$ cat src/rtl/pc_sequencer_pkg.sv
// ============================================================================
// Module : pc_sequencer_pkg
// Brief  : Shared widths, reset defaults and state encoding for the PC sequencer.
// Rev    : 1.0  initial release
// ============================================================================
`default_nettype none

package pc_sequencer_pkg;

  localparam int                PC_W         = 6;
  localparam logic [PC_W-1:0]   RESET_PC_DEF = 6'd0;
  localparam logic [PC_W-1:0]   INC_DEF      = 6'd1;

  typedef enum logic [2:0] {
    S_IDLE    = 3'd0,
    S_FETCH   = 3'd1,
    S_RESOLVE = 3'd2,
    S_UPDATE  = 3'd3,
    S_BR_ADD  = 3'd4,
    S_HALTED  = 3'd5
  } state_e;

endpackage

`default_nettype wire

$ cat src/rtl/pc_next_adder.sv
// ============================================================================
// Module : pc_next_adder
// Brief  : Ripple-carry adder shared by the sequential increment and branch add.
// Rev    : 1.0  initial release
// ============================================================================
`default_nettype none

module pc_next_adder #(
  parameter int W = 6
) (
  input  logic [W-1:0] a_i,
  input  logic [W-1:0] b_i,
  input  logic         cin_i,
  output logic [W-1:0] sum_o,
  output logic         cout_o
);

  logic [W:0] carry;

  assign carry[0] = cin_i;

  for (genvar i = 0; i < W; i++) begin : g_bit
    assign sum_o[i]   = a_i[i] ^ b_i[i] ^ carry[i];
    assign carry[i+1] = (a_i[i] & b_i[i]) | (carry[i] & (a_i[i] ^ b_i[i]));
  end

  assign cout_o = carry[W];

endmodule

`default_nettype wire

$ cat src/rtl/pc_sequencer.sv
// ============================================================================
// Module : pc_sequencer
// Brief  : Multi-cycle PC controller: fetch handshake, branch/jump resolution.
// Rev    : 1.0  initial release
// ============================================================================
`default_nettype none

module pc_sequencer
  import pc_sequencer_pkg::*;
#(
  parameter logic [PC_W-1:0] RESET_PC = RESET_PC_DEF,
  parameter logic [PC_W-1:0] INC      = INC_DEF
) (
  input  logic            clk,
  input  logic            rst_n,
  input  logic            start_i,
  input  logic            halt_i,
  input  logic            stall_i,
  output logic            imem_req_o,
  output logic [PC_W-1:0] imem_addr_o,
  input  logic            imem_ack_i,
  output logic            instr_valid_o,
  input  logic            br_valid_i,
  input  logic            br_taken_i,
  input  logic [PC_W-1:0] br_offset_i,
  input  logic            jmp_i,
  input  logic [PC_W-1:0] jmp_target_i,
  output logic [PC_W-1:0] pc_o,
  output logic            wrap_o,
  output logic            busy_o
);

  state_e          state_q, state_d;
  logic [PC_W-1:0] pc_q, pc_d;
  logic [PC_W-1:0] temp_q, temp_d;
  logic [PC_W-1:0] off_q, off_d;
  logic            wrap_q, wrap_d;
  logic            req_q, req_d;
  logic            halt_q;
  logic            iv_q;

  logic            halt_now;
  logic            fetch_req;
  logic            ack_ok;
  logic [PC_W-1:0] add_a, add_b, add_sum;
  logic            add_cout;

  // A halt arriving this cycle counts at the current boundary, not one later.
  assign halt_now  = halt_q | halt_i;
  // Request is withheld while stalled, but once raised it holds until ack.
  assign fetch_req = (state_q == S_FETCH) && (req_q || !stall_i);
  assign ack_ok    = fetch_req && imem_ack_i;

  assign add_a = (state_q == S_BR_ADD) ? temp_q : pc_q;
  assign add_b = (state_q == S_BR_ADD) ? off_q  : INC;

  pc_next_adder #(.W(PC_W)) u_adder (
    .a_i    (add_a),
    .b_i    (add_b),
    .cin_i  (1'b0),
    .sum_o  (add_sum),
    .cout_o (add_cout)
  );

  always_comb begin
    state_d = state_q;
    pc_d    = pc_q;
    temp_d  = temp_q;
    off_d   = off_q;
    wrap_d  = wrap_q;
    req_d   = 1'b0;
    case (state_q)
      S_IDLE: begin
        if (halt_now)     state_d = S_HALTED;
        else if (start_i) state_d = S_FETCH;
      end
      S_FETCH: begin
        if (ack_ok) state_d = halt_now ? S_HALTED : S_RESOLVE;
        else        req_d   = fetch_req;
      end
      S_RESOLVE: begin
        if (halt_now) begin
          state_d = S_HALTED;
        end else if (br_valid_i && !stall_i) begin
          if (jmp_i) begin
            pc_d    = jmp_target_i;
            state_d = S_FETCH;
          end else if (br_taken_i) begin
            temp_d  = add_sum;
            off_d   = br_offset_i;
            state_d = S_BR_ADD;
          end else begin
            state_d = S_UPDATE;
          end
        end
      end
      S_UPDATE: begin
        if (!stall_i) begin
          pc_d    = add_sum;
          wrap_d  = wrap_q | add_cout;
          state_d = halt_now ? S_HALTED : S_FETCH;
        end
      end
      S_BR_ADD: begin
        if (!stall_i) begin
          pc_d    = add_sum;
          state_d = halt_now ? S_HALTED : S_FETCH;
        end
      end
      S_HALTED: state_d = S_HALTED;
      default:  state_d = S_IDLE;
    endcase
  end

  always_ff @(posedge clk or negedge rst_n) begin
    if (!rst_n) begin
      state_q <= S_IDLE;
      pc_q    <= RESET_PC;
      temp_q  <= '0;
      off_q   <= '0;
      wrap_q  <= 1'b0;
      req_q   <= 1'b0;
      halt_q  <= 1'b0;
      iv_q    <= 1'b0;
    end else begin
      state_q <= state_d;
      pc_q    <= pc_d;
      temp_q  <= temp_d;
      off_q   <= off_d;
      wrap_q  <= wrap_d;
      req_q   <= req_d;
      halt_q  <= halt_q | halt_i;
      iv_q    <= ack_ok;
    end
  end

  assign imem_req_o    = fetch_req;
  assign imem_addr_o   = fetch_req ? pc_q : '0;
  assign instr_valid_o = iv_q;
  assign pc_o          = pc_q;
  assign wrap_o        = wrap_q;
  assign busy_o        = (state_q != S_IDLE) && (state_q != S_HALTED);

endmodule

`default_nettype wire

$ cat config.mk
export PLATFORM = ihp-sg13g2
export DESIGN_NAME = pc_sequencer
export DESIGN_NICKNAME = d
export VERILOG_FILES = /design/src/rtl/pc_sequencer_pkg.sv /design/src/rtl/pc_next_adder.sv /design/src/rtl/pc_sequencer.sv
export SDC_FILE = /design/constraint.sdc
export NUM_CORES = 1
export LEC_CHECK = 0
export BUFFER_PORTS_ARGS = -buffer_cell sg13g2_buf_4
export CORE_ASPECT_RATIO = 1.4
export CORE_UTILIZATION = 40
export DETAILED_ROUTE_END_ITERATION = 8
export GPL_ROUTABILITY_DRIVEN = 0
export GPL_TIMING_DRIVEN = 0
export PLACE_DENSITY_LB_ADDON = 0.15
export SYNTH_ARGS = -nofsm -noshare
export SYNTH_HDL_FRONTEND = slang
export SYNTH_HIERARCHICAL = 1
export SYNTH_SLANG_ARGS = --single-unit
export TNS_END_PERCENT = 5
$ cat constraint.sdc
create_clock -name clk -period 2.8 [get_ports clk]
set_clock_uncertainty 0.2 [all_clocks]
set_input_delay 0.14 -clock clk [delete_from_list [all_inputs] [get_ports clk]]
set_output_delay 0.14 -clock clk [all_outputs]
set_load 0.005 [all_outputs]
Word-level counts from Yosys, hierarchy flattened
Index checks and enable logic that the tools add are counted.
{ "classes": {"n_bitwise": 32, "n_addsub": 0, "div": 0, "n_mul": 0, "n_reduce_logical": 14, "shifts": 0, "n_lt_le_gt_ge": 0, "n_eq_ne": 13, "muxes": 21} }
{ "ops": {"columns": ["op", "count"], "rows": [
  ["6-bit two-way mux", 7],
  ["3-bit two-way mux", 10],
  ["3-bit case mux with 5 select lines", 1],
  ["6-bit case mux with 2 select lines", 1],
  ["1-bit bitwise AND", 11],
  ["1-bit bitwise XOR", 11],
  ["2-bit != test, second input constant", 5],
  ["5-bit AND reduction", 2],
  ["3-bit != test, second input constant", 3],
  ["1-bit OR", 7],
  ["3-bit by 2-bit == test with 1-bit output, second input constant", 2],
  ["3-bit == test, second input constant", 2],
  ["1-bit logical AND", 4],
  ["4-bit AND reduction", 1],
  ["3-bit by 1-bit == test with 1-bit output, second input constant", 1],
  ["3-bit zero test", 1],
  ["1-bit inverter", 3],
  ["3-bit nonzero test", 1],
  ["1-bit two-way mux", 2],
  ["2-bit AND reduction", 1],
  ["2-bit nonzero test", 1],
  ["2-bit OR reduction", 1],
  ["1-bit zero test", 1],
  ["1-bit logical OR", 1]
]} }
{ "totals": {"ramBits": 0, "reg_bits": 25, "rom_bits": 0, "latch_bits": 0, "mem_count": 0, "elab_cells": 88} }

Depth between registers and ports, before layout
Gate-level depths: netlist of the first run.
{ "depth": {"ltp_word": 14, "mapped_depth": 13, "ltp_nobuf": 11} }

Modules after synthesis
Netlist of the first run, hierarchy kept.
{ "modules_own_cells": {"columns": ["mod", "seq_area_each_um2", "area_each_um2", "cells_each", "n_inst"], "rows": [
  ["pc_sequencer", 1224.7, 2436.6, 121, 1],
  ["pc_next_adder", 0.0, 415.5, 38, 1]
]} }

Least setup slack after synthesis of the first run
Ideal clock, no wire load.
{ "synth_path": {"path_kind": "flip-flop to flip-flop", "startpoint": "reg state_q[0]", "endpoint": "reg pc_q[5], in the netlist pc_o[5]", "period_less_slack_ps": 1913, "setup_time_ps": 122, "t_arrival_ps": 1591, "stages_incl_launch_ff": 14, "required_ps": 2478, "setup_slack_ps": 887, "cell_sequence": "dfrbpq_1 -> buf_8 -> nand2b_1 -> nor2_2 -> buf_2 -> mux2_1 -> a22oi_1 -> nand2b_1 -> a21oi_2 -> nor3_1 -> o21ai_1 -> xnor2_1 -> mux2_1 -> mux2_1"} }
{ "synth_between": {"word_cells_on_any_way": 33, "classes_between": "7 x eq/ne; 4 x mux; 19 x bitwise; 3 x reduce/logical"} }
{ "synth_rtl": {"columns": ["element", "line_no", "source"], "rows": [
  ["from (decl)", "pc_sequencer.sv:33", "state_e state_q, state_d;"],
  ["from (signal assigned)", "pc_sequencer.sv:126", "state_q <= state_d;"],
  ["3-bit == test *", "pc_sequencer.sv:54", "assign add_a = (state_q == S_BR_ADD) ? temp_q : pc_q;"],
  ["6-bit two-way mux *", "pc_sequencer.sv:54", null],
  ["via add_a[3]", "pc_sequencer.sv:45", "logic [PC_W-1:0] add_a, add_b, add_sum;"],
  ["1-bit bitwise XOR", "pc_next_adder.sv:24", "assign carry[i+1] = (a_i[i] & b_i[i]) | (carry[i] & (a_i[i] ^ b_i[i]));"],
  ["1-bit bitwise AND", "pc_next_adder.sv:24", null],
  ["1-bit OR *", "pc_next_adder.sv:24", null],
  ["1-bit bitwise AND *", "pc_next_adder.sv:24", null],
  ["1-bit OR *", "pc_next_adder.sv:24", null],
  ["1-bit bitwise XOR *", "pc_next_adder.sv:23", "assign sum_o[i] = a_i[i] ^ b_i[i] ^ carry[i];"],
  ["via add_sum[5]", "pc_sequencer.sv:45", null],
  ["6-bit two-way mux *", "pc_sequencer.sv:98, pc_sequencer.sv:105", null],
  ["6-bit case mux with 2 select lines *", "pc_sequencer.sv:72", "case (state_q)"],
  ["to (signal assigned)", "pc_sequencer.sv:127", "pc_q <= pc_d;"],
  ["to (decl)", "pc_sequencer.sv:34", "logic [PC_W-1:0] pc_q, pc_d;"]
]} }
The timed path passes the listed nets; every way through them passes the cells marked *. The select of a mux whose other input is x is not followed.
A chain may end at the register's enable or synchronous reset.

Final worst setup path of the first run
Ends and elaborated chain as after synthesis.

==> results of run 1 <==
==> synthesized netlist by cell type, drive strengths merged (2+ instances only) <==
| library cell | instances | area, µm² |
|---|---|---|
| dfrbpq | 25 | 1225 |
| and2 | 13 | 117.9 |
| nor3 | 6 | 76.20 |
| a21o | 3 | 38.10 |
| a22oi | 4 | 43.39 |
| a21oi | 8 | 83.46 |
| xnor2 | 10 | 145.2 |
| nand2b | 5 | 45.36 |
| nand2 | 8 | 58.06 |
| buf | 5 | 88.91 |
| xor2 | 2 | 29.03 |
| nor2 | 11 | 87.09 |
| nor2b | 5 | 48.99 |
| inv | 6 | 36.29 |
| mux2 | 31 | 562.5 |
| o21ai | 10 | 90.72 |
==> registers in the layout, indices dropped and copies added (netlist names) <==
register       flops
wrap_o             1
pc_o               6
halt_q             1
off_q              6
temp_q             6
state_q            3
instr_valid_o      1
req_q              1
==> kinds of logic after synthesis <==
group	share of synthesized area
compound gates	0.09474
xor+xnor	0.06107
buf+inv	0.04390
flops	0.4294
mux	0.1972
other cells	0.002545
simple gates	0.1711
==> final timing paths <==
path                            startpoint        end  slack, ns  cells past startpoint
setup / recovery                state_q[0]    pc_o[5]       0.25                     15
hold / removal             jmp_target_i[4]    pc_o[4]       0.03                      3
setup reg to reg                state_q[0]    pc_o[5]       0.25                     15
hold reg to reg                     wrap_o     wrap_o       0.09                      1
max in group asynchronous            rst_n     halt_q       1.99                      3
min in group asynchronous            rst_n  temp_q[0]       0.10                      2
==> report_power, final <==
part	total, µW	switching (µW)	internal (µW)
Sequential	518	15.0	503
Clock	151	81.5	69.3
Combinational	165	69.1	95.7
==> metal layers <==
layer   global-route usage  up-vias  part of all wire
Metal5                   0        -                 0
Metal4                   0        0             0.023
Metal3             0.08010       29              0.39
Metal2              0.1599      591              0.59
Metal1                   -      694                 -
==> placed cells by master, fill, tap and decap left out <==
cell type,netlist,final
buf_4,0,41
mux2_1,31,31
dfrbpq_1,25,25
and2_1,13,13
o21ai_1,10,10
xnor2_1,10,10
nor2_1,9,9
buf_1,0,9
dlygate4sd3_1,0,9
nand2_1,8,8
inv_1,4,7
a21oi_1,6,6
nand2b_1,5,5
nor2b_1,4,4
a22oi_1,4,4
buf_8,3,3
nor3_2,3,3
nor3_1,3,3
a21o_1,3,3
tielo,1,3
nor2_2,2,2
buf_2,2,2
inv_2,2,2
a21oi_2,2,2
xor2_1,2,2
nand3_1,1,1
nor2b_2,1,1
or2_1,1,1
nor4_1,1,1
a221oi_1,1,1
and3_1,1,1
nand3b_1,1,1
==> layout make-up <==
type | count | area [µm²] | share of cell area
Buffer | 5 | 88.91 | 0.02409
Inverter | 6 | 36.29 | 0.009833
Multi-Input combinational cell | 122 | 1495 | 0.4051
Tie cell | 3 | 21.77 | 0.005900
Sequential cell | 25 | 1225 | 0.3319
Clock buffer | 5 | 72.58 | 0.01967
Timing Repair Buffer | 54 | 734.8 | 0.1991
Clock inverter | 3 | 16.33 | 0.004425
==> repair_timing <==
| action | CTS | global route |
|---|---|---|
| hold buffers | 9 | 0 |
| setup buffers | 0 | 0 |
| endpoints found under the hold margin | 10 | 0 |
| endpoints found under the setup margin | 0 | 0 |
==> per-stage QoR <==
stage,std cells,area (µm²),util,power [µW]
2_1_floorplan,161,2867,-,607.9
3_3_place_gp,197,3389,0.4854,675.7
4_1_cts,223,3690,0.5286,840.0
3_5_place_dp,206,3455,0.4948,682.9
6_report,223,3690,0.5286,834.0
5_1_grt,223,3690,0.5286,869.3
==> worst max-delay path: stages (launching register included) <==
cell	delay, ns
dfrbpq_1	0.19
buf_8	0.08
buf_1	0.14
nand2b_1	0.14
nor2_2	0.16
buf_2	0.15
buf_1	0.19
mux2_1	0.25
a22oi_1	0.13
nand2b_1	0.09
a21oi_2	0.11
nor3_1	0.06
o21ai_1	0.16
xnor2_1	0.15
mux2_1	0.14
mux2_1	0.09
==> impl_metrics.json, run 1 <==
{
  "final_nets": 243,
  "syn2layout_area_growth_pct": 29.39,
  "vias_per_cell": 5.892,
  "n_fill_cell": 387,
  "die_y_um": 134.9,
  "fin_tns_setup_ns": 0,
  "syn-mean-instance-area_um2": 17.94,
  "insertion_delay_ns": 0.20,
  "synth_cell_type_count": 29,
  "wl_metal4_um": 126,
  "rows": 26,
  "setup_viol": 0,
  "clkTransAtPathRegs_ns": 0.05,
  "end_kind": "flop",
  "syn_area_um2": 2852,
  "num_antenna_cells": 0,
  "ys_ff_latch": 25,
  "rsz0062_at_grt": "false",
  "drv_cap": 0,
  "min_period_ns": 2.550,
  "root_buffer": "buf_4",
  "drt-metal2-wl_mm": 3.292,
  "h-tree-depth": 2,
  "slew_viol_final": 0,
  "yosys_warnings": 4,
  "portBuffers": 36,
  "hold_class": "input pin to flop",
  "cts_buffer_depth": 2,
  "syn_inst": 159,
  "critPathKind": "flop to flop",
  "power_density_nw_per_um2": 226.0,
  "max-slew-margin-rel": 0.8196,
  "grt_pass1_wl_mm": 8.812,
  "ys_seq_area_frac": 0.4294,
  "fmax_mhz": 392.1,
  "cts_sinks": 25,
  "fin_ws_ns": 0.2499,
  "status": "finished, final reports clean",
  "p_leak_uw": 0.2336,
  "hold_viol": 0,
  "drtIter0Drc": 65,
  "whs_ns": 0.03282,
  "cts_resized": 0,
  "drive_above_1_share": 0.2511,
  "place_ws_ns": 0.2860,
  "dr.pass1.iters": 4,
  "cts_buffers": 5,
  "ios": 37,
  "cp.arrival_ns": 2.43,
  "drc_errors": 0,
  "drtAntennaViolNets": 0,
  "wl_per_cell_um": 25.10,
  "initial_core_util": 0.4085,
  "wirelength_mm": 5.598,
  "core_um2": 6982,
  "yosys_most_used_dff": "dfrbpq_1",
  "cts_tree": "done",
  "dp_hpwl_mm": 4.547,
  "crit_path_start_kind": "flop",
  "die_w_um": 106.4,
  "fanout_violations": 0,
  "grt_max_degree": 9,
  "die_area_um2": 14350,
  "worst-path-max-fanout": 8,
  "grt_use_total": 0.05774,
  "final.period_utilization": 0.9108,
  "grt_pass1_vias": 1367,
  "required_ns": 2.68,
  "tightest_slew_ns": 0.4523,
  "overflow": 0,
  "taps": 0,
  "vias": 1314,
  "wl_metal3_mm": 2.179,
  "vdd_drop_max_v": 0.001085,
  "antenna_found_initial": 0
}
(Power assumes the default switching activity.)
==> inputs of run 2 (changes only) <==
--- a/config.mk
+++ b/config.mk
@@ -11,7 +11,7 @@
 export DETAILED_ROUTE_END_ITERATION = 8
 export GPL_ROUTABILITY_DRIVEN = 0
 export GPL_TIMING_DRIVEN = 0
-export PLACE_DENSITY_LB_ADDON = 0.15
+export PLACE_DENSITY = 0.62
 export SYNTH_ARGS = -nofsm -noshare
 export SYNTH_HDL_FRONTEND = slang
 export SYNTH_HIERARCHICAL = 1
==> impl_metrics.json, run 2 (same netlist as run 1, synthesis figures left out) <==
{
  "status": "finished, final reports clean",
  "tightest_slew_ns": 0.4376,
  "overflow": 0,
  "drt-metal2-wl_mm": 3.172,
  "crit_path_max_incr_delay_ns": 0.25,
  "final.period_utilization": 0.8799,
  "grt_max_degree": 9,
  "h-tree-depth": 2,
  "num_antenna_cells": 0,
  "vias": 1310,
  "drc_errors": 0,
  "fmax_mhz": 405.9,
  "drv_cap": 0,
  "crit_path_start_kind": "flop",
  "n_fill_cell": 405,
  "max-slew-margin-rel": 0.8255,
  "initial_core_util": 0.4085,
  "ios": 37,
  "grt_pass1_vias": 1372,
  "crit_start": "state_q[0]",
  "dp_hpwl_mm": 4.461,
  "min_period_ns": 2.464,
  "taps": 0,
  "critPathKind": "flop to flop",
  "final_common_cell": "buf_4",
  "drive_above_1_share": 0.2500,
  "end_kind": "flop",
  "hold_viol": 0,
  "syn2layout_area_growth_pct": 29.64,
  "rr_worst_depth": 15,
  "wl_metal4_um": 127,
  "hold_class": "input pin to flop",
  "grt_use_total": 0.05678,
  "rows": 26,
  "ctsHoldBuffers": 9,
  "required_ns": 2.68,
  "whs_endpoint": "pc_o[3]",
  "cts_resized": 0,
  "core_um2": 6982,
  "antenna_found_initial": 0,
  "fin_tns_setup_ns": 0,
  "hold_start": "jmp_target_i[3]",
  "cts_sinks": 25,
  "slew_viol_final": 0,
  "cp.arrival_ns": 2.35,
  "path_cells": "buf_8, buf_1, nand2b_1, nor2_2, buf_2, buf_1, mux2_1, a22oi_1, nand2b_1, a21oi_2, nor3_1, o21ai_1, xnor2_1, mux2_1, mux2_1",
  "drtAntennaViolNets": 0,
  "worst-path-max-fanout": 8,
  "reg2reg_to": "pc_o[5]",
  "die_y_um": 134.9,
  "power_density_nw_per_um2": 225.1,
  "fin_util": 0.5296,
  "r2r_setup_slack_ns": 0.34,
  "post-cts-setup-buffers": 0,
  "rsz0062_at_grt": "false",
  "cts_tree": "done",
  "drtIter0Drc": 105,
  "cts_buffers": 5,
  "wl_per_cell_um": 24.46,
  "final_cell_mix": "buf_4 (41), mux2_1 (31), dfrbpq_1 (25), and2_1 (13)",
  "p_leak_uw": 0.2289,
  "root_buffer": "buf_4",
  "fanout_violations": 0,
  "min_path_cells": 3,
  "cts_buffer_depth": 2,
  "final_nets": 244,
  "critPathMostFrequentCell": "mux2_1",
  "reg2reg_from": "state_q[0]",
  "dr.pass1.iters": 4,
  "insertion_delay_ns": 0.20,
  "wl_metal3_mm": 2.178,
  "wirelength_mm": 5.479,
  "vias_per_cell": 5.848,
  "vdd_drop_max_v": 0.002545,
  "setup_viol": 0,
  "portBuffers": 36,
  "die_area_um2": 14350,
  "slowest_stage": "mux2_1",
  "die_w_um": 106.4,
  "clkTransAtPathRegs_ns": 0.05,
  "grt_pass1_wl_mm": 8.755
}
## run 2: changes by cell type in the layout (fill, tap and decap cells not counted)
cell	before	now
buf_1	9	10
## run 2: where the power goes
group	switching, µW	internal, µW
Clock	80.7	69.3
Sequential	14.6	503
Combinational	68.5	95.9
Total	164	668
## run 2: worst max-delay path, delay by kind of cell, from the launching register on
family / cells / cell delay, ns
flip-flops: 1 / 0.19
AND/OR/NAND/NOR: 4 / 0.45
XOR/XNOR: 1 / 0.14
buffers and inverters: 4 / 0.52
multiplexers: 3 / 0.46
AO/OA/AOI/OAI: 3 / 0.38
## run 2: worst max path at each step
| stage | to | cells after the start |
|---|---|---|
| floorplan | pc_o[5] | 13 |
| global placement | pc_o[5] | 13 |
| detailed placement | pc_o[5] | 15 |
| CTS | pc_o[5] | 15 |
| global route | pc_o[5] | 15 |
| finish | pc_o[5] | 15 |
## run 2: through the flow
| stage | total power (µW) | setup slack [ns] | area, µm² | hold slack [ns] | instances |
|---|---|---|---|---|---|
| 5_1_grt | 869.8 | 0.1784 | 3698 | 0.01985 | 224 |
| 6_report | 832.4 | 0.3361 | 3698 | 0.03008 | 224 |
| 4_1_cts | 837.2 | 0.3240 | 3698 | 0.02294 | 224 |
| 3_3_place_gp | 675.7 | 0.6783 | 3389 | 0.07717 | 197 |
| 3_5_place_dp | 681.5 | 0.3485 | 3462 | 0.08180 | 207 |
| 2_1_floorplan | 607.9 | 0.8870 | 2867 | -0.007221 | 161 |
## run 2: layer usage
layer   track usage  share of wire  vias to the layer above
Metal4            0          0.023                        2
Metal3      0.08270           0.40                       36
Metal5            0              0                        -
Metal1            -              -                      693
Metal2       0.1521           0.58                      579
## run 2: area by class of cell
class                      instances  area [µm²]  share of cell area
multi-input combinational        122        1495              0.4043
buffer                             5       88.91             0.02404
tie                                3       21.77            0.005888
inverter                           6       36.29            0.009814
clock inverter                     3       16.33            0.004416
timing repair buffer              55       742.1              0.2007
sequential                        25        1225              0.3312
clock buffer                       5       72.58             0.01963
==> inputs of run 3 (changes only) <==
--- a/config.mk
+++ b/config.mk
@@ -6,12 +6,11 @@
 export NUM_CORES = 1
 export LEC_CHECK = 0
 export BUFFER_PORTS_ARGS = -buffer_cell sg13g2_buf_4
-export CORE_ASPECT_RATIO = 1.4
-export CORE_UTILIZATION = 40
+export CORE_UTILIZATION = 59
 export DETAILED_ROUTE_END_ITERATION = 8
 export GPL_ROUTABILITY_DRIVEN = 0
 export GPL_TIMING_DRIVEN = 0
-export PLACE_DENSITY = 0.62
+export PLACE_DENSITY = 0.86
 export SYNTH_ARGS = -nofsm -noshare
 export SYNTH_HDL_FRONTEND = slang
 export SYNTH_HIERARCHICAL = 1
==> impl_metrics.json, run 3 (same netlist as run 1, synthesis figures left out) <==
{
  "fanout_violations": 0,
  "grt_pass1_vias": 1371,
  "die_w_um": 104.5,
  "power_density_nw_per_um2": 217.0,
  "rsz0062_at_grt": "false",
  "rows": 18,
  "post-cts-setup-buffers": 0,
  "slowest_stage": "dfrbpq_1",
  "num_antenna_cells": 0,
  "ios": 37,
  "end_kind": "flop",
  "fin_tns_setup_ns": 0,
  "wl_per_cell_um": 24.87,
  "status": "finished, final reports clean",
  "crit_family": "simple AND/OR/NAND/NOR gates",
  "required_ns": 2.70,
  "slew_viol_final": 0,
  "whs_ns": 0.02196,
  "drive_above_1_share": 0.2511,
  "crit_path_start_kind": "flop",
  "r2r_setup_slack_ns": 0.39,
  "place_ws_ns": 0.4318,
  "syn2layout_area_growth_pct": 28.43,
  "final.period_utilization": 0.8594,
  "grt_max_degree": 9,
  "clkTransAtPathRegs_ns": 0.08,
  "cts_buffers": 5,
  "hold_viol": 0,
  "worst-path-max-fanout": 8,
  "design_area_um2": 3663,
  "drv_cap": 0,
  "vias": 1345,
  "hold_class": "input pin to flop",
  "overflow": 0,
  "cts_sinks": 25,
  "h-tree-depth": 2,
  "critPathKind": "flop to flop",
  "fin_util": 0.7789,
  "initial_core_util": 0.6065,
  "min_period_ns": 2.406,
  "grt_pass1_wl_mm": 8.992,
  "crit_buf_inv": 4,
  "cts_resized": 0,
  "taps": 0,
  "path_cells": "buf_8, buf_1, nand2b_1, nor2_2, buf_2, buf_1, and2_1, a22oi_1, nand2b_1, a21oi_2, nor3_1, o21ai_1, xnor2_1, mux2_1, mux2_1",
  "drtAntennaViolNets": 0,
  "fmax_mhz": 415.6,
  "insertion_delay_ns": 0.20,
  "vdd_drop_max_v": 0.001665,
  "dp_hpwl_mm": 4.502,
  "dr.pass1.iters": 4,
  "p_leak_uw": 0.09472,
  "fin_ws_ns": 0.3936,
  "drc_errors": 0,
  "cts_tree": "done",
  "portBuffers": 36,
  "final_cell_mix": "buf_4 (36), mux2_1 (31), dfrbpq_1 (25), and2_1 (13)",
  "crit_path_max_incr_delay_ns": 0.21,
  "cp.arrival_ns": 2.31,
  "final_common_cell": "buf_4",
  "vias_per_cell": 6.031,
  "core_um2": 4703,
  "max-slew-margin-rel": 0.8314,
  "setup_viol": 0,
  "die_y_um": 104.5,
  "drtIter0Drc": 102,
  "root_buffer": "buf_2",
  "wirelength_mm": 5.547,
  "final_nets": 243,
  "dpl_cell_area_um2": 3455,
  "grt_use_total": 0.07570,
  "cts_buffer_depth": 2,
  "die_area_um2": 10930,
  "antenna_found_initial": 0,
  "tightest_slew_ns": 0.4229
}
==> run 3: changes by cell type in the layout (fill, tap and decap cells not counted) <==
| cell | delta |
|---|---|
| buf_2 | +5 |
| buf_4 | -5 |
| buf_1 | -1 |
==> run 3: timing repair <==
action	CTS	global route
hold buffers	9	0
endpoints found under the setup margin	0	0
hold endpoints to repair	11	0
==> run 3: path summary, 6_finish.rpt <==
path                                  from            end  cells after the start
max in group asynchronous            rst_n  instr_valid_o                      3
max                             state_q[0]        pc_o[5]                     15
min in group asynchronous            rst_n     state_q[2]                      2
min reg2reg                         wrap_o         wrap_o                      1
max reg2reg                     state_q[0]        pc_o[5]                     15
min                        jmp_target_i[5]        pc_o[5]                      3
==> run 3: per-layer routing <==
metal	routed length, µm	GRT usage	vias up
Metal1	-	-	692
Metal2	3001	0.2058	588
Metal3	2259	0.1087	65
Metal4	286	0.001354	0
Metal5	0	0	-
==> run 3: where the power goes <==
group          total, µW  internal (µW)  switching, µW
clock network        116           39.3           76.3
registers            514            499           14.6
logic                165           95.7           69.6
==> run 3: area by class of cell <==
| class | count | area, µm² |
|---|---|---|
| Buffer | 5 | 88.91 |
| Clock buffer | 5 | 45.36 |
| Clock inverter | 3 | 16.33 |
| Fill cell | 197 | 1040 |
| Inverter | 6 | 36.29 |
| Multi-Input combinational cell | 122 | 1495 |
| Sequential cell | 25 | 1225 |
| Tie cell | 3 | 21.77 |
| Timing Repair Buffer | 54 | 734.8 |
==> run 3: stage by stage <==
step | power, µW | std cells
4_1_cts | 798.0 | 223
5_1_grt | 829.4 | 223
6_report | 795.1 | 223
3_5_place_dp | 681.6 | 206
3_3_place_gp | 672.0 | 197
2_1_floorplan | 607.9 | 161
==> run 3: worst min-delay path, delay by kind of cell <==
family / cells / cell delay (ns)
multiplexers: 2 / 0.16
buffers and inverters: 1 / 0.06
